==> config.mk <==
export PLATFORM = ihp-sg13g2
export DESIGN_NAME = cpu_ctrl_seq
export DESIGN_NICKNAME = d
export VERILOG_FILES = /design/src/rtl/cpu_pkg.sv /design/src/rtl/cpu_op_decode.sv /design/src/rtl/cpu_ctrl_seq.sv
export SDC_FILE = /design/constraint.sdc
export NUM_CORES = 1
export LEC_CHECK = 0
export BUFFER_PORTS_ARGS = -buffer_cell sg13g2_buf_2
export CORE_AREA = 20 20 83 86
export CTS_CLUSTER_DIAMETER = 200
export DETAILED_ROUTE_END_ITERATION = 6
export DIE_AREA = 0 0 103 106
export SYNTH_ARGS = -nofsm -noshare
export SYNTH_HDL_FRONTEND = slang
export SYNTH_HIERARCHICAL = 1
export SYNTH_SLANG_ARGS = --single-unit
==> constraint.sdc <==
create_clock -name clock -period 1.6 [get_ports clock]
set_input_delay 0 -clock clock [delete_from_list [all_inputs] [get_ports clock]]
set_output_delay 0 -clock clock [all_outputs]
set_load 0.005 [all_outputs]
==> src/rtl/cpu_pkg.sv <==
`default_nettype none
// +----------------------------------------------------------------------+
// | cpu_pkg : opcode, state, ALU and writeback encodings for the core    |
// | Revision: 1.0                                                         |
// +----------------------------------------------------------------------+
package cpu_pkg;

    localparam logic [3:0] OP_NOP   = 4'h0;
    localparam logic [3:0] OP_ADD   = 4'h1;
    localparam logic [3:0] OP_SUB   = 4'h2;
    localparam logic [3:0] OP_AND   = 4'h3;
    localparam logic [3:0] OP_OR    = 4'h4;
    localparam logic [3:0] OP_LDI   = 4'h5;
    localparam logic [3:0] OP_LD    = 4'h6;
    localparam logic [3:0] OP_ST    = 4'h7;
    localparam logic [3:0] OP_JMP   = 4'h8;
    localparam logic [3:0] OP_BZ    = 4'h9;
    localparam logic [3:0] OP_IN    = 4'hA;
    localparam logic [3:0] OP_OUT   = 4'hB;
    localparam logic [3:0] OP_ILL_C = 4'hC;
    localparam logic [3:0] OP_ILL_D = 4'hD;
    localparam logic [3:0] OP_ILL_E = 4'hE;
    localparam logic [3:0] OP_HALT  = 4'hF;

    typedef enum logic [2:0] {
        ST_START  = 3'd0,
        ST_FETCH  = 3'd1,
        ST_DECODE = 3'd2,
        ST_EXEC   = 3'd3,
        ST_MEM    = 3'd4,
        ST_WB     = 3'd5,
        ST_HALT   = 3'd6
    } state_t;

    typedef enum logic [2:0] {
        ALU_PASS = 3'd0,
        ALU_ADD  = 3'd1,
        ALU_SUB  = 3'd2,
        ALU_AND  = 3'd3,
        ALU_OR   = 3'd4
    } alu_op_t;

    localparam logic [1:0] WB_ALU = 2'd0;
    localparam logic [1:0] WB_MEM = 2'd1;
    localparam logic [1:0] WB_IMM = 2'd2;
    localparam logic [1:0] WB_DIN = 2'd3;

endpackage
`default_nettype wire

==> src/rtl/cpu_op_decode.sv <==
`default_nettype none
// +----------------------------------------------------------------------+
// | cpu_op_decode : opcode to instruction-class bits and ALU operation   |
// | Revision: 1.0                                                         |
// +----------------------------------------------------------------------+
module cpu_op_decode
    import cpu_pkg::*;
(
    input  logic [3:0] opcode,
    output logic       is_alu,
    output logic       is_mem,
    output logic       is_store,
    output logic       is_branch,
    output logic       is_halt,
    output logic       is_illegal,
    output logic [2:0] alu_op
);

    always_comb begin
        is_alu     = 1'b0;
        is_mem     = 1'b0;
        is_store   = 1'b0;
        is_branch  = 1'b0;
        is_halt    = 1'b0;
        is_illegal = 1'b0;
        alu_op     = ALU_PASS;
        case (opcode)
            OP_ADD: begin is_alu = 1'b1; alu_op = ALU_ADD; end
            OP_SUB: begin is_alu = 1'b1; alu_op = ALU_SUB; end
            OP_AND: begin is_alu = 1'b1; alu_op = ALU_AND; end
            OP_OR:  begin is_alu = 1'b1; alu_op = ALU_OR;  end
            OP_LD:  is_mem = 1'b1;
            OP_ST:  begin is_mem = 1'b1; is_store = 1'b1; end
            OP_JMP, OP_BZ: is_branch = 1'b1;
            OP_HALT: is_halt = 1'b1;
            OP_ILL_C, OP_ILL_D, OP_ILL_E: is_illegal = 1'b1;
            default: ;
        endcase
    end

endmodule
`default_nettype wire

==> src/rtl/cpu_ctrl_seq.sv <==
`default_nettype none
// +----------------------------------------------------------------------+
// | cpu_ctrl_seq : multi-cycle fetch/decode/exec/mem/wb control FSM      |
// | Option ILLEGAL_TRAP_EN: opcodes C-E trap to HALT and raise illegal_op |
// | Revision: 1.0                                                         |
// +----------------------------------------------------------------------+
module cpu_ctrl_seq
    import cpu_pkg::*;
#(
    parameter int OPW      = 4,
    parameter int ALUW     = 3,
    parameter int WAIT_MAX = 15
) (
    input  logic            clock,
    input  logic            reset,
    input  logic [15:0]     instr,
    input  logic            zero_flag,
    input  logic            mem_ready,
    output logic            mem_req,
    output logic            mem_we,
    output logic            addr_sel,
    output logic            ir_load,
    output logic            pc_inc,
    output logic            pc_load,
    output logic [ALUW-1:0] alu_op,
    output logic            rf_we,
    output logic [1:0]      wb_sel,
    output logic            out_load,
    output logic            halted,
    output logic            wait_err,
    output logic [2:0]      state_o
`ifdef ILLEGAL_TRAP_EN
    ,
    output logic            illegal_op
`endif
);

    localparam int CNTW = $clog2(WAIT_MAX + 1);

    state_t          state_q, state_d;
    logic [CNTW-1:0] wait_cnt_q, wait_cnt_d;
    logic            wait_err_q, wait_err_d;
    logic            illegal_q, illegal_d;

    logic [OPW-1:0]  w_opcode;
    logic            w_is_alu, w_is_mem, w_is_store, w_is_branch;
    logic            w_is_halt, w_is_illegal;
    logic [2:0]      w_dec_alu_op;
    logic            w_waiting;
    logic            w_unused_instr;

    assign w_opcode       = instr[15 -: OPW];
    assign w_unused_instr = ^instr[15-OPW:0];

    cpu_op_decode u_dec (
        .opcode     (w_opcode),
        .is_alu     (w_is_alu),
        .is_mem     (w_is_mem),
        .is_store   (w_is_store),
        .is_branch  (w_is_branch),
        .is_halt    (w_is_halt),
        .is_illegal (w_is_illegal),
        .alu_op     (w_dec_alu_op)
    );

    // Strobes are decoded from the registered state, so async reset clears them at once.
    always_comb begin
        state_d  = state_q;
        illegal_d = illegal_q;
        mem_req  = 1'b0;
        mem_we   = 1'b0;
        addr_sel = 1'b0;
        ir_load  = 1'b0;
        pc_inc   = 1'b0;
        pc_load  = 1'b0;
        alu_op   = '0;
        rf_we    = 1'b0;
        wb_sel   = WB_ALU;
        out_load = 1'b0;
        halted   = 1'b0;
        case (state_q)
            ST_START: state_d = ST_FETCH;
            ST_FETCH: begin
                mem_req = 1'b1;
                if (mem_ready) begin
                    ir_load = 1'b1;
                    pc_inc  = 1'b1;
                    state_d = ST_DECODE;
                end
            end
            ST_DECODE: state_d = ST_EXEC;
            ST_EXEC: begin
                state_d = ST_FETCH;
                if (w_is_alu) begin
                    alu_op = ALUW'(w_dec_alu_op);
                    rf_we  = 1'b1;
                    wb_sel = WB_ALU;
                end else if (w_opcode == OP_LDI) begin
                    rf_we  = 1'b1;
                    wb_sel = WB_IMM;
                end else if (w_is_mem) begin
                    state_d = ST_MEM;
                end else if (w_is_branch) begin
                    pc_load = (w_opcode == OP_JMP) ? 1'b1 : zero_flag;
                end else if (w_opcode == OP_IN) begin
                    rf_we  = 1'b1;
                    wb_sel = WB_DIN;
                end else if (w_opcode == OP_OUT) begin
                    out_load = 1'b1;
                end else if (w_is_halt) begin
                    state_d = ST_HALT;
                end else if (w_is_illegal) begin
`ifdef ILLEGAL_TRAP_EN
                    state_d   = ST_HALT;
                    illegal_d = 1'b1;
`else
                    state_d   = ST_FETCH;
`endif
                end
            end
            ST_MEM: begin
                mem_req  = 1'b1;
                addr_sel = 1'b1;
                mem_we   = w_is_store;
                if (mem_ready) begin
                    state_d = w_is_store ? ST_FETCH : ST_WB;
                end
            end
            ST_WB: begin
                rf_we   = 1'b1;
                wb_sel  = WB_MEM;
                state_d = ST_FETCH;
            end
            ST_HALT: halted = 1'b1;
            default: state_d = ST_START;
        endcase
    end

    // The error flag rises on the edge where the counter reaches WAIT_MAX.
    always_comb begin
        w_waiting  = mem_req && !mem_ready;
        wait_cnt_d = '0;
        wait_err_d = wait_err_q;
        if (w_waiting) begin
            wait_cnt_d = (wait_cnt_q == CNTW'(WAIT_MAX)) ? wait_cnt_q : wait_cnt_q + 1'b1;
            if (wait_cnt_q == CNTW'(WAIT_MAX - 1)) begin
                wait_err_d = 1'b1;
            end
        end
    end

    always_ff @(posedge clock or posedge reset) begin
        if (reset) begin
            state_q    <= ST_START;
            wait_cnt_q <= '0;
            wait_err_q <= 1'b0;
            illegal_q  <= 1'b0;
        end else begin
            state_q    <= state_d;
            wait_cnt_q <= wait_cnt_d;
            wait_err_q <= wait_err_d;
            illegal_q  <= illegal_d;
        end
    end

    assign wait_err = wait_err_q;
    assign state_o  = state_q;

`ifdef ILLEGAL_TRAP_EN
    assign illegal_op = illegal_q;
`endif

endmodule
`default_nettype wire

==> ihp-sg13g2_excerpts/config.mk <==
# Some lines of ihp-sg13g2/config.mk
# The design's config.mk overrides what is set with ?=.
export DONT_USE_CELLS += \
sg13g2_lgcp_1 \
sg13g2_sighold \
sg13g2_slgcp_1 \
sg13g2_dfrbp_2
export IO_PLACER_V ?= Metal2
export IO_PLACER_H ?= Metal3
export CORE_MARGIN ?= 17.5
export PLACE_DENSITY ?= 0.65
export MIN_ROUTING_LAYER    ?= Metal2
export MAX_ROUTING_LAYER    ?= Metal5
==> ihp-sg13g2_excerpts/tech.lef <==
# Some lines of ihp-sg13g2/lef/sg13g2_tech.lef
LAYER Metal2
  TYPE ROUTING ;
  DIRECTION VERTICAL ;
  PITCH 0.48 ;
  WIDTH 0.20 ;
END Metal2
LAYER Metal3
  TYPE ROUTING ;
  DIRECTION HORIZONTAL ;
  PITCH 0.42 ;
  WIDTH 0.20 ;
END Metal3
LAYER Metal4
  TYPE ROUTING ;
  DIRECTION VERTICAL ;
  PITCH 0.48 ;
  WIDTH 0.20 ;
END Metal4
LAYER Metal5
  TYPE ROUTING ;
  DIRECTION HORIZONTAL ;
  PITCH 0.42 ;
  WIDTH 0.20 ;
END Metal5
# Some lines of ihp-sg13g2/lef/sg13g2_stdcell.lef
SITE CoreSite
  CLASS CORE ;
  SIZE 0.48 BY 3.78 ;
END CoreSite
==> ihp-sg13g2_excerpts/setRC.tcl <==
# Some lines of ihp-sg13g2/setRC.tcl
# kohm/um and pF/um, for estimates until the routed wires are extracted.
set_layer_rc -layer Metal2 -resistance 2.53519E-03 -capacitance 1.69121E-04
set_layer_rc -layer Metal3 -resistance 1.54329E-03 -capacitance 1.82832E-04
set_layer_rc -layer Metal4 -resistance 6.31424E-04 -capacitance 1.66454E-04
set_layer_rc -layer Metal5 -resistance 6.84051E-04 -capacitance 8.57431E-05
set_wire_rc -signal -resistance 2.07259E-03 -capacitance 1.73072E-04
set_wire_rc -clock -resistance 2.48603E-03 -capacitance 1.44812E-04
==> ihp-sg13g2_excerpts/cells.lib <==
/* An excerpt, not the whole library; the values are those that the flow read. Cells: for some kinds
   of gate, the type with the most total area after synthesis of run 1. It also covers part of the
   worst setup path after layout of run 1. Some of that path's arcs have their delay table, in full.
   Other cells, attributes and tables are omitted. */
/* ihp-sg13g2/lib/sg13g2_stdcell_typ_1p20V_25C.lib */
library (sg13g2_stdcell_typ_1p20V_25C) {
  delay_model : table_lookup;
  capacitive_load_unit (1,pf);
  leakage_power_unit : "1pW";
  time_unit : "1ns";
  voltage_unit : "1V";
  input_threshold_pct_fall : 50;
  input_threshold_pct_rise : 50;
  nom_temperature : 25;
  nom_voltage : 1.2;
  output_threshold_pct_fall : 50;
  output_threshold_pct_rise : 50;
  slew_lower_threshold_pct_fall : 20;
  slew_lower_threshold_pct_rise : 20;
  slew_upper_threshold_pct_fall : 80;
  slew_upper_threshold_pct_rise : 80;
  operating_conditions (sg13g2_stdcell_typ_1p20V_25C) {
    process : 1;
    temperature : 25;
    voltage : 1.2;
  }
  lu_table_template (TIMING_DELAY_7x7ds1) {
    variable_1 : input_net_transition;
    variable_2 : total_output_net_capacitance;
  }
  cell (sg13g2_a21oi_1) {
    area : 9.072;
    cell_leakage_power : 114.477;
    pin (Y) {
      direction : "output";
      function : "!((A1*A2)+B1)";
      max_capacitance : 0.3;
    }
    pin (A1) {
      direction : "input";
      capacitance : 0.00301392;
      rise_capacitance : 0.00298592;
      fall_capacitance : 0.00304192;
    }
    pin (A2) {
      direction : "input";
      capacitance : 0.00304949;
      rise_capacitance : 0.00309582;
      fall_capacitance : 0.00300316;
    }
    pin (B1) {
      direction : "input";
      capacitance : 0.00287829;
      rise_capacitance : 0.0029488;
      fall_capacitance : 0.00280779;
    }
  }
  cell (sg13g2_and2_1) {
    area : 9.072;
    cell_leakage_power : 137.61;
    pin (X) {
      direction : "output";
      function : "(A*B)";
      max_capacitance : 0.3;
    }
    pin (A) {
      direction : "input";
      capacitance : 0.00254256;
      rise_capacitance : 0.00254437;
      fall_capacitance : 0.00254074;
    }
    pin (B) {
      direction : "input";
      capacitance : 0.00253612;
      rise_capacitance : 0.0025895;
      fall_capacitance : 0.00248274;
    }
  }
  cell (sg13g2_buf_1) {
    area : 7.2576;
    pin (X) {
      direction : "output";
      function : "A";
      max_capacitance : 0.3;
      timing () {
        related_pin : "A";
        timing_sense : positive_unate;
        timing_type : combinational;
        cell_rise (TIMING_DELAY_7x7ds1) {
          index_1 ("0.0186, 0.0966, 0.174, 0.3294, 0.6408, 1.263, 2.5074");
          index_2 ("0.001, 0.0234, 0.039, 0.0648, 0.108, 0.18, 0.3");
          values ( \
            "0.0497009, 0.115315, 0.158891, 0.230819, 0.350969, 0.551218, 0.884669", \
            "0.0829743, 0.149228, 0.192875, 0.26469, 0.385024, 0.585176, 0.91895", \
            "0.103788, 0.170779, 0.214343, 0.286279, 0.406452, 0.606907, 0.940268", \
            "0.132908, 0.202704, 0.246186, 0.317797, 0.437829, 0.63809, 0.971759", \
            "0.172056, 0.249008, 0.292117, 0.363637, 0.483223, 0.683356, 1.01661", \
            "0.224761, 0.315172, 0.358203, 0.429152, 0.5489, 0.747993, 1.08054", \
            "0.295565, 0.406667, 0.45348, 0.525325, 0.64542, 0.845755, 1.1786" \
          );
        }
      }
    }
    pin (A) {
      direction : "input";
      capacitance : 0.00226339;
      rise_capacitance : 0.00229273;
      fall_capacitance : 0.00223405;
    }
  }
  cell (sg13g2_dfrbpq_1) {
    area : 48.9888;
    cell_leakage_power : 510.516;
    pin (Q) {
      direction : "output";
      function : "IQ";
      max_capacitance : 0.3;
      timing () {
        related_pin : "CLK";
        timing_sense : non_unate;
        timing_type : rising_edge;
        cell_rise (TIMING_DELAY_7x7ds1) {
          index_1 ("0.0186, 0.0966, 0.174, 0.3294, 0.6408, 1.263, 2.5074");
          index_2 ("0.001, 0.0234, 0.039, 0.0648, 0.108, 0.18, 0.3");
          values ( \
            "0.156312, 0.221556, 0.264872, 0.336742, 0.456284, 0.655461, 0.98727", \
            "0.193883, 0.259702, 0.303134, 0.374646, 0.494267, 0.693571, 1.02603", \
            "0.219552, 0.28525, 0.328671, 0.400172, 0.519756, 0.718981, 1.05283", \
            "0.258003, 0.323679, 0.367198, 0.438686, 0.558207, 0.75734, 1.0894", \
            "0.313349, 0.378983, 0.422406, 0.494019, 0.613563, 0.812697, 1.14462", \
            "0.389671, 0.455303, 0.498808, 0.570266, 0.689911, 0.889149, 1.22102", \
            "0.492522, 0.55849, 0.601935, 0.673454, 0.793027, 0.992345, 1.32417" \
          );
        }
      }
    }
    pin (CLK) {
      direction : "input";
      capacitance : 0.00276968;
      rise_capacitance : 0.00296935;
      fall_capacitance : 0.00253673;
    }
    pin (D) {
      direction : "input";
      capacitance : 0.00141962;
      rise_capacitance : 0.00140953;
      fall_capacitance : 0.00142972;
    }
    pin (RESET_B) {
      direction : "input";
      capacitance : 0.00508666;
      rise_capacitance : 0.00509659;
      fall_capacitance : 0.00507838;
    }
    ff (IQ,IQN) {
      clear : "RESET_B'";
      clocked_on : "CLK";
      next_state : "D";
    }
  }
  cell (sg13g2_inv_1) {
    area : 5.4432;
    cell_leakage_power : 63.0032;
    pin (Y) {
      direction : "output";
      function : "!(A)";
      max_capacitance : 0.3;
    }
    pin (A) {
      direction : "input";
      capacitance : 0.00286745;
      rise_capacitance : 0.0029192;
      fall_capacitance : 0.00281571;
    }
  }
  cell (sg13g2_nor2_1) {
    area : 7.2576;
    pin (Y) {
      direction : "output";
      function : "!(A+B)";
      max_capacitance : 0.3;
      timing () {
        related_pin : "A";
        timing_sense : negative_unate;
        timing_type : combinational;
        cell_rise (TIMING_DELAY_7x7ds1) {
          index_1 ("0.0186, 0.0966, 0.174, 0.3294, 0.6408, 1.263, 2.5074");
          index_2 ("0.001, 0.0234, 0.039, 0.0648, 0.108, 0.18, 0.3");
          values ( \
            "0.0419479, 0.172917, 0.262696, 0.410879, 0.65908, 1.07259, 1.76256", \
            "0.0656106, 0.20404, 0.294121, 0.442904, 0.691418, 1.10509, 1.79543", \
            "0.078468, 0.231196, 0.322426, 0.471306, 0.720053, 1.13415, 1.82326", \
            "0.0942048, 0.278964, 0.376611, 0.528871, 0.778382, 1.19248, 1.88214", \
            "0.113173, 0.354733, 0.468592, 0.635964, 0.89528, 1.31255, 2.0027", \
            "0.138483, 0.462657, 0.607311, 0.806095, 1.09842, 1.54006, 2.23976", \
            "0.171975, 0.607649, 0.801928, 1.06065, 1.41535, 1.92632, 2.68189" \
          );
        }
      }
    }
    pin (A) {
      direction : "input";
      capacitance : 0.00304068;
      rise_capacitance : 0.00301218;
      fall_capacitance : 0.00306918;
    }
    pin (B) {
      direction : "input";
      capacitance : 0.00291906;
      rise_capacitance : 0.00299277;
      fall_capacitance : 0.00284534;
    }
  }
  cell (sg13g2_nor3_1) {
    area : 9.072;
    cell_leakage_power : 95.0841;
    pin (Y) {
      direction : "output";
      function : "!(A+B+C)";
      max_capacitance : 0.3;
    }
    pin (A) {
      direction : "input";
      capacitance : 0.00301098;
      rise_capacitance : 0.00297013;
      fall_capacitance : 0.00305182;
    }
    pin (B) {
      direction : "input";
      capacitance : 0.00302226;
      rise_capacitance : 0.00301265;
      fall_capacitance : 0.00303188;
    }
    pin (C) {
      direction : "input";
      capacitance : 0.00289876;
      rise_capacitance : 0.00297618;
      fall_capacitance : 0.00282134;
    }
  }
}
Word level (Yosys, flattened, before mapping)
Cells that the tools add are included.
{"block": "op_classes", "n_eq_ne": 23, "bitwise_logic": 1, "reduce_logical": 10, "muxes": 52, "add_sub_neg": 1}
{"operator": "$mux W3", "count": 12}
{"operator": "$mux W1", "count": 29}
{"operator": "$eq A4 B4 Y1 const B", "count": 7}
{"operator": "$pmux W3 S6", "count": 1}
{"operator": "$eq A4 B3 Y1 const B", "count": 4}
{"operator": "$pmux W3 S4", "count": 1}
{"operator": "$mux W2", "count": 5}
{"operator": "$eq A3 B3 Y1 const B", "count": 3}
{"operator": "$eq A4 B2 Y1 const B", "count": 2}
{"operator": "$mux W4", "count": 2}
{"operator": "$reduce_or A2 Y1", "count": 4}
{"operator": "$eq A3 B2 Y1 const B", "count": 2}
{"operator": "$ne A2 B2 Y1 const B", "count": 3}
{"operator": "$add A4 B1 Y4 const B", "count": 1}
{"operator": "$eq A4 B1 Y1 const B", "count": 1}
{"operator": "$pmux W2 S2", "count": 1}
{"operator": "$reduce_or A4 Y1", "count": 1}
{"operator": "$eq A3 B1 Y1 const B", "count": 1}
{"operator": "$logic_not A3 Y1", "count": 1}
{"operator": "$reduce_and A3 Y1", "count": 1}
{"operator": "$pmux W1 S2", "count": 1}
{"operator": "$reduce_and A2 Y1", "count": 1}
{"operator": "$logic_and A1 B1 Y1", "count": 1}
{"operator": "$logic_not A1 Y1", "count": 1}
{"operator": "$not A1 Y1", "count": 1}
{"block": "word_totals", "reg_bits": 8, "wordCells": 90}

Longest topological paths before layout
Gate-level depths: netlist of run 1.
{"block": "depth", "ltp_word": 10, "depth_mapped": 6}

Modules after synthesis
Netlist of run 1, hierarchy kept.
{"mod": "cpu_ctrl_seq", "instances": 1, "seq_area_each_um2": 391.9, "cells_per_inst": 81, "area_per_inst_um2": 1063.2}
{"mod": "cpu_op_decode", "instances": 1, "seq_area_each_um2": 0.0, "cells_per_inst": 15, "area_per_inst_um2": 141.5}

Worst setup path before layout of run 1
OpenSTA, ideal clock, no wires.
{"block": "synth_path", "path_kind": "reg-to-reg", "startpoint": "register state_q[1] (netlist: state_o[1])", "endpoint": "register state_q[1] (netlist: state_o[1])", "path_buffers": 1, "required_ns": 1.471, "setup_slack_ns": 0.774, "stages_incl_launch_ff": 6, "period_less_slack_ns": 0.826, "arrival_time_ns": 0.697, "setup_time_ns": 0.129, "path_cell_list": "dfrbpq_1 buf_8 nor2b_2 and2_2 nand3b_1 o21ai_1"}
{"block": "synth_via", "elab_chain_len": 3, "word_cells_on_any_way": 13, "classes_between": "eq/ne: 8; mux: 1; bitwise: 1; reduce/logical: 3"}
{"element": "from (decl)", "line": "cpu_ctrl_seq.sv:40", "source": "state_t state_q, state_d;"}
{"element": "from (signal assigned)", "line": "cpu_ctrl_seq.sv:159", "source": "state_q <= state_d;"}
{"element": "$eq A3 B3 Y1 (tied with other cells)", "line": "cpu_ctrl_seq.sv:81", "source": "case (state_q)"}
{"element": "$reduce_or A2 Y1 (no line) (tied with other cells)"}
{"element": "$pmux W3 S6 / $reduce_and A3 Y1 (equally long branches)"}
Parallel ways exist; a longest one is shown, timed or not.
A chain may end at the register's enable or synchronous reset.

Final worst setup path of run 1
{"block": "layout_path", "startpoint": "register state_q[0] (netlist: state_o[0])", "endpoint": "output port pc_load"}
{"block": "layout_via", "elab_chain_len": 2}
{"element": "$eq A3 B2 Y1", "line": "cpu_ctrl_seq.sv:81"}
{"element": "$mux W1", "line": "cpu_ctrl_seq.sv:81"}
{"element": "to (decl)", "line": "cpu_ctrl_seq.sv:24", "source": "output logic pc_load,"}
No other way between the ends.

Cells and area after synthesis of run 1, for the excerpt's cell types
{"cell_type": "dfrbpq_1", "count": 8, "total_area_um2": 391.9}
{"cell_type": "a21oi_1", "count": 10, "total_area_um2": 90.7}
{"cell_type": "and2_1", "count": 10, "total_area_um2": 90.7}
{"cell_type": "nor3_1", "count": 7, "total_area_um2": 63.5}
{"cell_type": "nor2_1", "count": 8, "total_area_um2": 58.1}
{"cell_type": "inv_1", "count": 10, "total_area_um2": 54.4}
{"cell_type": "buf_1", "count": 1, "total_area_um2": 7.3}
{"cell_type": "other types (19)", "count": 42, "total_area_um2": 448.1}
{"cell_type": "all cells", "count": 96, "total_area_um2": 1204.7}

Cell delays on the worst setup path of the routed design of run 1
Loads are pin plus wire capacitance. Wire resistance can move a delay away from a plain table lookup.
{"block": "layout_launch", "path_kind": "reg-to-output", "launch_clk_at_ns": 0.1574}
{"cell_type": "dfrbpq_1", "arc": "CLK to Q", "edges": "rise to rise", "wire_delay_in_ns": 0.0000, "in_slew_ns": 0.0522, "fanout": 2, "load_cap_pF": 0.0097, "cell_delay_ns": 0.1978, "out_arrival_ns": 0.3552}
{"cell_type": "buf_1", "arc": "A to X", "edges": "rise to rise", "wire_delay_in_ns": 0.0001, "in_slew_ns": 0.0489, "fanout": 8, "load_cap_pF": 0.0329, "cell_delay_ns": 0.1548, "out_arrival_ns": 0.5102}
{"cell_type": "nor2b_1", "arc": "B_N to Y", "edges": "rise to rise", "wire_delay_in_ns": 0.0004, "in_slew_ns": 0.1397, "fanout": 3, "load_cap_pF": 0.0116, "cell_delay_ns": 0.1797, "out_arrival_ns": 0.6903}
{"cell_type": "and2_2", "arc": "B to X", "edges": "rise to rise", "wire_delay_in_ns": 0.0001, "in_slew_ns": 0.1137, "fanout": 4, "load_cap_pF": 0.0175, "cell_delay_ns": 0.1538, "out_arrival_ns": 0.8442}
{"cell_type": "nand3b_1", "arc": "B to Y", "edges": "rise to fall", "wire_delay_in_ns": 0.0003, "in_slew_ns": 0.0532, "fanout": 2, "load_cap_pF": 0.0076, "cell_delay_ns": 0.1085, "out_arrival_ns": 0.9529}
{"cell_type": "nor2_1", "arc": "A to Y", "edges": "fall to rise", "wire_delay_in_ns": 0.0000, "in_slew_ns": 0.0918, "fanout": 1, "load_cap_pF": 0.0039, "cell_delay_ns": 0.0822, "out_arrival_ns": 1.0352}
{"cell_type": "buf_2", "arc": "A to X", "edges": "rise to rise", "wire_delay_in_ns": 0.0000, "in_slew_ns": 0.0602, "fanout": 1, "load_cap_pF": 0.0076, "cell_delay_ns": 0.0861, "out_arrival_ns": 1.1214}
{"block": "layout_path_end", "arrival_time_ns": 1.1214, "required_ns": 1.6000, "setup_slack_ns": 0.4786}

==> results of run 1 <==
==> metrics by stage <==
stage / instances / setup slack, ns
2_1_floorplan: 95 / 0.774
3_3_place_gp: 122 / 0.606
3_5_place_dp: 122 / 0.567
4_1_cts: 125 / 0.457
5_1_grt: 125 / 0.357
6_report: 125 / 0.479
==> path summary, 6_finish.rpt <==
path                            slack (ns)                         to
worst max-delay path                  0.48                    pc_load
worst min-delay path                 0.006     state_o[0]$_DFFE_PP0P_
worst max register to register        0.55       wait_err$_DFFE_PP0P_
worst min register to register        0.31       wait_err$_DFFE_PP0P_
max in group asynchronous             1.34       wait_err$_DFFE_PP0P_
min in group asynchronous             0.23  wait_cnt_q[1]$_DFFE_PP0P_
==> cell type report <==
type / instances / area share
clock buffer: 3 / 0.0188
inverter: 10 / 0.0376
multi-input combinational: 75 / 0.496
sequential: 8 / 0.271
timing repair buffer: 29 / 0.177
==> cell usage in the layout (no fill, tap or decap), drive strengths merged <==
cell    instances
and4            1
a22oi           1
mux2            1
o21ai           6
a21o            2
dfrbpq          8
buf            32
nor3            7
nand2           7
nor4            2
inv            10
nand3           3
nor2            8
a221oi          1
nor2b           5
or2             2
and3            3
nand3b          2
nand2b          2
and2           11
nand4           1
a21oi          10
==> where the power goes <==
part / switching, mW / internal [mW] / total [mW]
clock: 0.0457 / 0.0371 / 0.0830
combinational: 0.167 / 0.147 / 0.314
sequential: 0.0342 / 0.336 / 0.370
==> sequential cells by signal (all words and copies together), names as in the netlist <==
register and cells:
wait_cnt_q 4, state_o 3, wait_err 1
==> metal layers <==
| layer | vias to the layer above | routed length [um] | GRT usage |
|---|---|---|---|
| Metal4 | 0 | 21 | 0 |
| Metal5 | - | 0 | 0 |
| Metal3 | 8 | 1380 | 0.0612 |
| Metal1 | 390 | - | - |
| Metal2 | 338 | 1340 | 0.0864 |
==> run summary, run 1 <==
Status - finished clean
# hold bufs at CTS - 0
Critical Path RT - 1.60 ns
Synthesized instance count - 95
# H-tree levels - 1
Ratio of final minimum period to clock period - 0.701
Min Tclk post-route - 1.12 ns
CP Data Arrival Time - 1.12 ns
Setup TNS - 0 ns
# DRC - 0
Vias in the first global route - 760
Worst Setup SP - state_o[0]$_DFFE_PP0P_
Postcts setup bufs - 0
Slowest-stage cell, CP - dfrbpq_1
Layout area overhead - 21.1%
Clk slew on worst S/H paths - 0.05 ns
Hold Startpoint - mem_ready
TritonCTS Buffers - 3
Crit end category - output pin
Row count - 16
Die area - 10,900 um^2
Pins over their fanout limit - 0
WL final - 2740 um
Die Ht - 106 um
VDD IR max - 2.13 mV
Slew at the pin with the worst max-slew slack - 0.275 ns
Hold Slack - 0.00575 ns
Initial antenna violation count - 0
Multi-input gate area - 719 um^2
Tot Pwr - 767 uW
Syn nets - 115
Layout net count - 147
CP max stage delay - 0.20 ns
Critical Path Stages - 6
Die X - 103 um
PwrDens - 530 nW/um^2
Syn_area_per_cell - 12.6 um^2
FILL cells - 266
Register area - 392 um^2
Clock buffer depth - 2
Root Driver - buf_2
N_taps - 0
WL per Instance - 21.9 um
Reg2reg start - state_o[0]$_DFFE_PP0P_
Ports - 38
Highest Clock Rate - 892 MHz
R2R depth - 5
Setup Crit Path Kind - reg -> out
Slew margin rel. - 0.890
Final setup viols - 0
Crit Path Max Fanout - 8
Initial Util - 0.317
First-pass GRT wire length - 4330 um
Leakage - 147 nW
Placed cell area - 1420 um^2
Final Skew - 0.00356 ns
DP Wirelength - 2270 um
Routed Antenna Nets - 0
Yosys warns - 4
Netlist Area Pre-Place - 1200 um^2
Routability-driven placement congestion ratio - 0.553
Worst-path cell chain - buf_1, nor2b_1, and2_2, nand3b_1, nor2_1, buf_2
Final-report max-slew violation count - 0
Delay-heaviest family, CP - simple AND/OR/NAND/NOR gates
Core Area - 3770 um^2
Vias per Instance - 5.89
Share of cells above drive strength 1 - 0.264
Overall routing resource usage - 0.0360
Antenna diodes - 0
Hold path depth - 2
DR pass1 iterations - 2
Startpoint Class - flip-flop
Unrepaired setup endpoints after global routing - no
Vias - 736
Fin util - 0.384
Port Buffers - 25
Design Area, Final - 1450 um^2
Largest net degree at the start of global routing - 9
DR iter-0 viols - 34
CTS sink cnt - 8
PostCTS Resize Cnt - 0
Buffers plus inverters on the worst setup path - 2
Hold Path Class - in -> reg
Max-cap violations - 0
Congestion Overflow GR - 0
Clock Latency Late Sink - 0.16 ns
Final hold vios - 0
TritonCTS clock tree - built
Note: power is estimated with default switching activity, not from simulation.
==> run 2, diff against run 1 <==
ABC_AREA = 1   (was not set)
clock period = 1.1 ns   (was 1.6 ns; I/O delays follow)
==> run summary, run 2 <==
Vias per Instance - 5.21 (-12%)
Setup Crit Path Kind - reg -> out
Tot Pwr - 1.10 mW (+44%)
Worst Setup SP - state_o[2]$_DFFE_PP0P_
Vias in the first global route - 785 (+3.3%)
Largest Register - wait_cnt_q
Die Ht - 106 um (unchanged)
Antenna diodes - 0 (unchanged)
R2r endpoint - state_o[1]$_DFFE_PP0P_
WL final - 2610 um (-4.8%)
PwrDens - 724 nW/um^2 (+37%)
Placed cells - 141 (+16%)
Worst Setup EP - pc_load
TritonCTS clock tree - built
Critical Path RT - 1.10 ns (-0.50 ns)
Syn nets - 136 (+18%)
Postcts setup bufs - 0 (unchanged)
Ports - 38 (unchanged)
Reg2reg start - state_o[2]$_DFFE_PP0P_
# H-tree levels - 1 (unchanged)
Layout area overhead - 20.2%
Synthesized instance count - 116 (+22%)
Final-report max-slew violation count - 0 (unchanged)
Share of cells above drive strength 1 - 0.278 (+0.0138)
Ratio of final minimum period to clock period - 0.915
Crit Path Max Fanout - 6 (-2)
# hold bufs at CTS - 0 (unchanged)
DR iter-0 viols - 22 (-35%)
First-pass GRT wire length - 4310 um (-0.67%)
Crit end category - output pin
Hold Path Class - in -> reg
Final Skew - 0.00233 ns (-0.00124 ns)
Die X - 103 um (unchanged)
Largest net degree at the start of global routing - 9 (unchanged)
Netlist Area Pre-Place - 1270 um^2 (+5.9%)
Slew margin rel. - 0.916 (+0.0257)
Startpoint Class - flip-flop
Clk slew on worst S/H paths - 0.04 ns (about the same)
Slew at the pin with the worst max-slew slack - 0.210 ns (-0.0645 ns)
DP Wirelength - 2250 um (-0.89%)
R2R depth - 7 (+2)
TritonCTS Buffers - 3 (unchanged)
Leakage - 144 nW (-2.3%)
# DRC - 0 (unchanged)
CP Data Arrival Time - 1.01 ns (-0.11 ns)
Max-cap violations - 0 (unchanged)
Port Buffers - 25 (unchanged)
Row count - 16 (unchanged)
Most common cell after layout, fill and taps aside - buf_2
WL per Instance - 18.1 um (-17%)
DR pass1 iterations - 4 (+2)
Fin cells - 144 (+15%)
Congestion Overflow GR - 0 (unchanged)
Unrepaired setup endpoints after global routing - yes
Setup TNS - 0 ns (unchanged)
Syn_area_per_cell - 10.9 um^2 (-13%)
Highest Clock Rate - 994 MHz
Final setup viols - 0 (unchanged)
Die area - 10,900 um^2 (unchanged)
Status - finished clean
Hold Slack - 0.0701 ns (+0.0644 ns)
Root Driver - buf_2
Final hold vios - 0 (unchanged)
Overall routing resource usage - 0.0359 (-0.0000963)
Layout net count - 166 (+13%)
Pins over their fanout limit - 0 (unchanged)
Routability-driven placement congestion ratio - 0.522 (-5.7%)
Max FFs per register - 4 (unchanged)
Routed Antenna Nets - 0 (unchanged)
VDD IR max - 9.04 mV (+320%)
Vias - 750 (+1.9%)
Initial antenna violation count - 0 (unchanged)
Yosys warns - 4 (unchanged)
Core Area - 3770 um^2 (unchanged)
Min Tclk post-route - 1.01 ns
Clock buffer depth - 2 (unchanged)
Initial Util - 0.336 (+0.0187)
CTS sink cnt - 8 (unchanged)
R2r setup slk - 0.18 ns (-0.37 ns)
PostCTS Resize Cnt - 0 (unchanged)
Leading cell types in the layout, fill and taps excluded - buf_2 (28), nand2_1 (20), nor2_1 (17), inv_1 (15), nor2b_1 (9)
N_taps - 0 (unchanged)
Clock Latency Late Sink - 0.15 ns (about the same)
-- run 2: worst max-delay path, cell delays in order (launching register included) --
cell and delay (ns):
dfrbpq_1 0.22, inv_1 0.08, nand3_1 0.15, nor2_1 0.11, nand3_1 0.12, nor2_1 0.08, buf_2 0.10
-- run 2: metal layers --
layer	track usage	up-vias	part of all wire	wire (um)
Metal1	-	423	-	-
Metal2	0.0878	321	0.53	1370
Metal3	0.0599	6	0.46	1210
Metal4	0	0	0.010	26
Metal5	0	-	0	0
-- run 2: through the flow --
stage	setup slack [ns]	utilization	area (um^2)
finish	0.0939	0.403	1520
global route	-0.0236	0.403	1520
CTS	0.106	0.403	1520
detailed placement	0.195	0.396	1490
global placement	0.206	0.396	1490
floorplan	0.308	-	1270
-- run 2: where the power goes --
group,internal [mW],total (mW),switching [mW]
clock network,0.0537,0.108,0.0541
logic,0.195,0.450,0.254
registers,0.492,0.544,0.0525
total,0.741,1.10,0.361
-- run 2: cell type report --
class	instances	area (um^2)
clock buffers	3	27.2
fillers	266	2250
inverters	22	143
multi-input cells	85	726
flip-flops and latches	8	392
repair buffers	26	234
-- run 2: worst min-delay path by stage --
stage	start	to	slack, ns	cells after the start
3_3_place_gp	zero_flag	pc_load	0.21	4
3_5_place_dp	zero_flag	pc_load	0.22	4
4_1_cts	mem_ready	state_o[2]$_DFFE_PP0P_	0.07	3
6_report	mem_ready	state_o[2]$_DFFE_PP0P_	0.07	3
2_1_floorplan	mem_ready	ir_load	0.07	1
5_1_grt	mem_ready	state_o[2]$_DFFE_PP0P_	0.07	3
==> run 3, diff against run 2 <==
ABC_AREA = not set   (was 1)
RECOVER_POWER = 50   (was not set)
==> run summary, run 3 (synthesis gave the netlist of run 1 again) <==
Critical Path RT - 1.10 ns (about the same)
Buffers plus inverters on the worst setup path - 2 (unchanged)
Routability-driven placement congestion ratio - 0.554 (+6.2%)
Largest net degree at the start of global routing - 9 (unchanged)
Overall routing resource usage - 0.0373 (+0.00135)
Clk slew on worst S/H paths - 0.05 ns (about the same)
Initial Util - 0.317 (-0.0187)
VDD IR max - 4.03 mV (-55%)
Sw frac - 0.327 (-0.000540)
CP most frequent cell - and2_1
DR pass1 iterations - 4 (unchanged)
Clock buffer depth - 2 (unchanged)
CTS sink cnt - 8 (unchanged)
Internal power - 742 uW (+0.17%)
Row count - 16 (unchanged)
PostCTS Resize Cnt - 0 (unchanged)
Slowest-stage cell, CP - dfrbpq_1
# DRC - 0 (unchanged)
Crit end category - output pin
Max-cap violations - 0 (unchanged)
DR iter-0 viols - 34 (+55%)
Pre-CTS WS - 0.143 ns (-0.0522 ns)
Comb power frac - 0.404 (-0.004)
Routed wl Metal4 - 39 um (+50%)
Largest Register - wait_cnt_q
FILL cells - 260 (-2.3%)
Routed Antenna Nets - 0 (unchanged)
Root Driver - buf_2
# H-tree levels - 1 (unchanged)
N_taps - 0 (unchanged)
Final hold vios - 0 (unchanged)
Crit Path Max Fanout - 7 (+1)
Port Buffers - 25 (unchanged)
TritonCTS Buffers - 3 (unchanged)
Postcts setup bufs - 0 (unchanged)
TritonCTS clock tree - built
Delay-heaviest family, CP - simple AND/OR/NAND/NOR gates
Layout net count - 148 (-11%)
Final Skew - 0.00174 ns (-0.000584 ns)
Min Tclk post-route - 0.997 ns (-0.00883 ns)
Initial antenna violation count - 0 (unchanged)
Fin util - 0.383 (-0.0202)
Worst-path cell chain - buf_1, nor2b_1, and2_1, and2_1, buf_2
DP Wirelength - 2310 um (+2.8%)
Final WS setup - 0.103 ns (+0.00883 ns)
Hold Path Class - in -> reg
Antenna diodes - 0 (unchanged)
Clock Power Share - 0.103 (+0.005)
Die area - 10,900 um^2 (unchanged)
CP Data Arrival Time - 1.00 ns (about the same)
Metal3 routed WL - 1360 um (+12%)
Ports - 38 (unchanged)
Seq pwr share - 0.493 (about the same)
Layout area overhead - 20.9%
Slew at the pin with the worst max-slew slack - 0.255 ns (+0.0446 ns)
WL final - 2820 um (+8.1%)
Hold Startpoint - mem_ready
Setup TNS - 0 ns (unchanged)
Worst Setup SP - state_o[1]$_DFFE_PP0P_
Final setup viols - 0 (unchanged)
Setup Crit Path Kind - reg -> out
Pins over their fanout limit - 0 (unchanged)
Core Area - 3770 um^2 (unchanged)
Tot Pwr - 1.10 mW (about the same)
Status - finished clean
Leading cell types in the layout, fill and taps excluded - buf_2 (23), inv_1 (10), a21oi_1 (10), and2_1 (10), buf_1 (10)
# hold bufs at CTS - 0 (unchanged)
Placed cells - 123 (-13%)
WL per Instance - 22.4 um (+24%)
Final-report max-slew violation count - 0 (unchanged)
Startpoint Class - flip-flop
Highest Clock Rate - 1000 MHz (+0.89%)
Unrepaired setup endpoints after global routing - no
Reg2reg start - state_o[2]$_DFFE_PP0P_
Ratio of final minimum period to clock period - 0.907 (-0.00803)
Leakage - 148 nW (+3.0%)
Max FFs per register - 4 (unchanged)
Vias - 739 (-1.5%)
PwrDens - 763 nW/um^2 (+5.4%)
Vias in the first global route - 748 (-4.7%)
Die X - 103 um (unchanged)
Slew margin rel. - 0.898 (-0.0178)
Congestion Overflow GR - 0 (unchanged)
Clock Latency Late Sink - 0.15 ns (about the same)
Die Ht - 106 um (unchanged)
First-pass GRT wire length - 4510 um (+4.9%)
Most common cell after layout, fill and taps aside - buf_2
Vias per Instance - 5.87 (+13%)
Sw Pwr - 361 uW (about the same)
Share of cells above drive strength 1 - 0.222 (-0.0556)
Fin cells - 126 (-13%)
CP max stage delay - 0.22 ns (about the same)
Metal2 wire length - 1420 um (+3.6%)
run 3: layer usage:
metal   vias to the layer above  global-route usage  part of all wire
Metal4                        0                   0             0.014
Metal5                        -                   0                 0
Metal2                      338              0.0956              0.50
Metal3                        7              0.0589              0.48
Metal1                      394                   -                 -
run 3: power groups by stage:
stage | Combinational, mW | Sequential (mW) | Clock, mW
2_1_floorplan | 0.306 | 0.542 | 0
5_1_grt | 0.510 | 0.551 | 0.130
4_1_cts | 0.469 | 0.544 | 0.118
3_3_place_gp | 0.457 | 0.546 | 0
3_5_place_dp | 0.465 | 0.548 | 0
6_report | 0.445 | 0.544 | 0.114
run 3: through the flow:
step                hold slack (ns)  area, um^2
floorplan                    0.0566        1200
global placement              0.177        1430
detailed placement            0.185        1430
CTS                          0.0195        1460
global route                 0.0221        1450
finish                       0.0309        1450
run 3: final timing paths:
path                                        endpoint  slack, ns  depth (start not counted)
max in group asynchronous     state_o[1]$_DFFE_PP0P_       0.84                          2
min                           state_o[0]$_DFFE_PP0P_       0.03                          2
max reg2reg                     wait_err$_DFFE_PP0P_       0.17                          4
min reg2reg                     wait_err$_DFFE_PP0P_       0.31                          1
max                                           mem_we       0.10                          5
min in group asynchronous  wait_cnt_q[1]$_DFFE_PP0P_       0.23                          2
run 3: cell type report:
type / instances / area (um^2) / share of cell area
Clock buffer: 3 / 27.2 / 0.0188
Inverter: 10 / 54.4 / 0.0376
Multi-Input combinational cell: 75 / 719 / 0.497
Sequential cell: 8 / 392 / 0.271
Timing Repair Buffer: 30 / 254 / 0.176
run 3: worst register-to-register path, stage delays in order, from the launching register on:
cell	delay, ns
dfrbpq_1	0.25
nand2b_1	0.17
a21o_1	0.20
nor3_1	0.11
or2_1	0.09
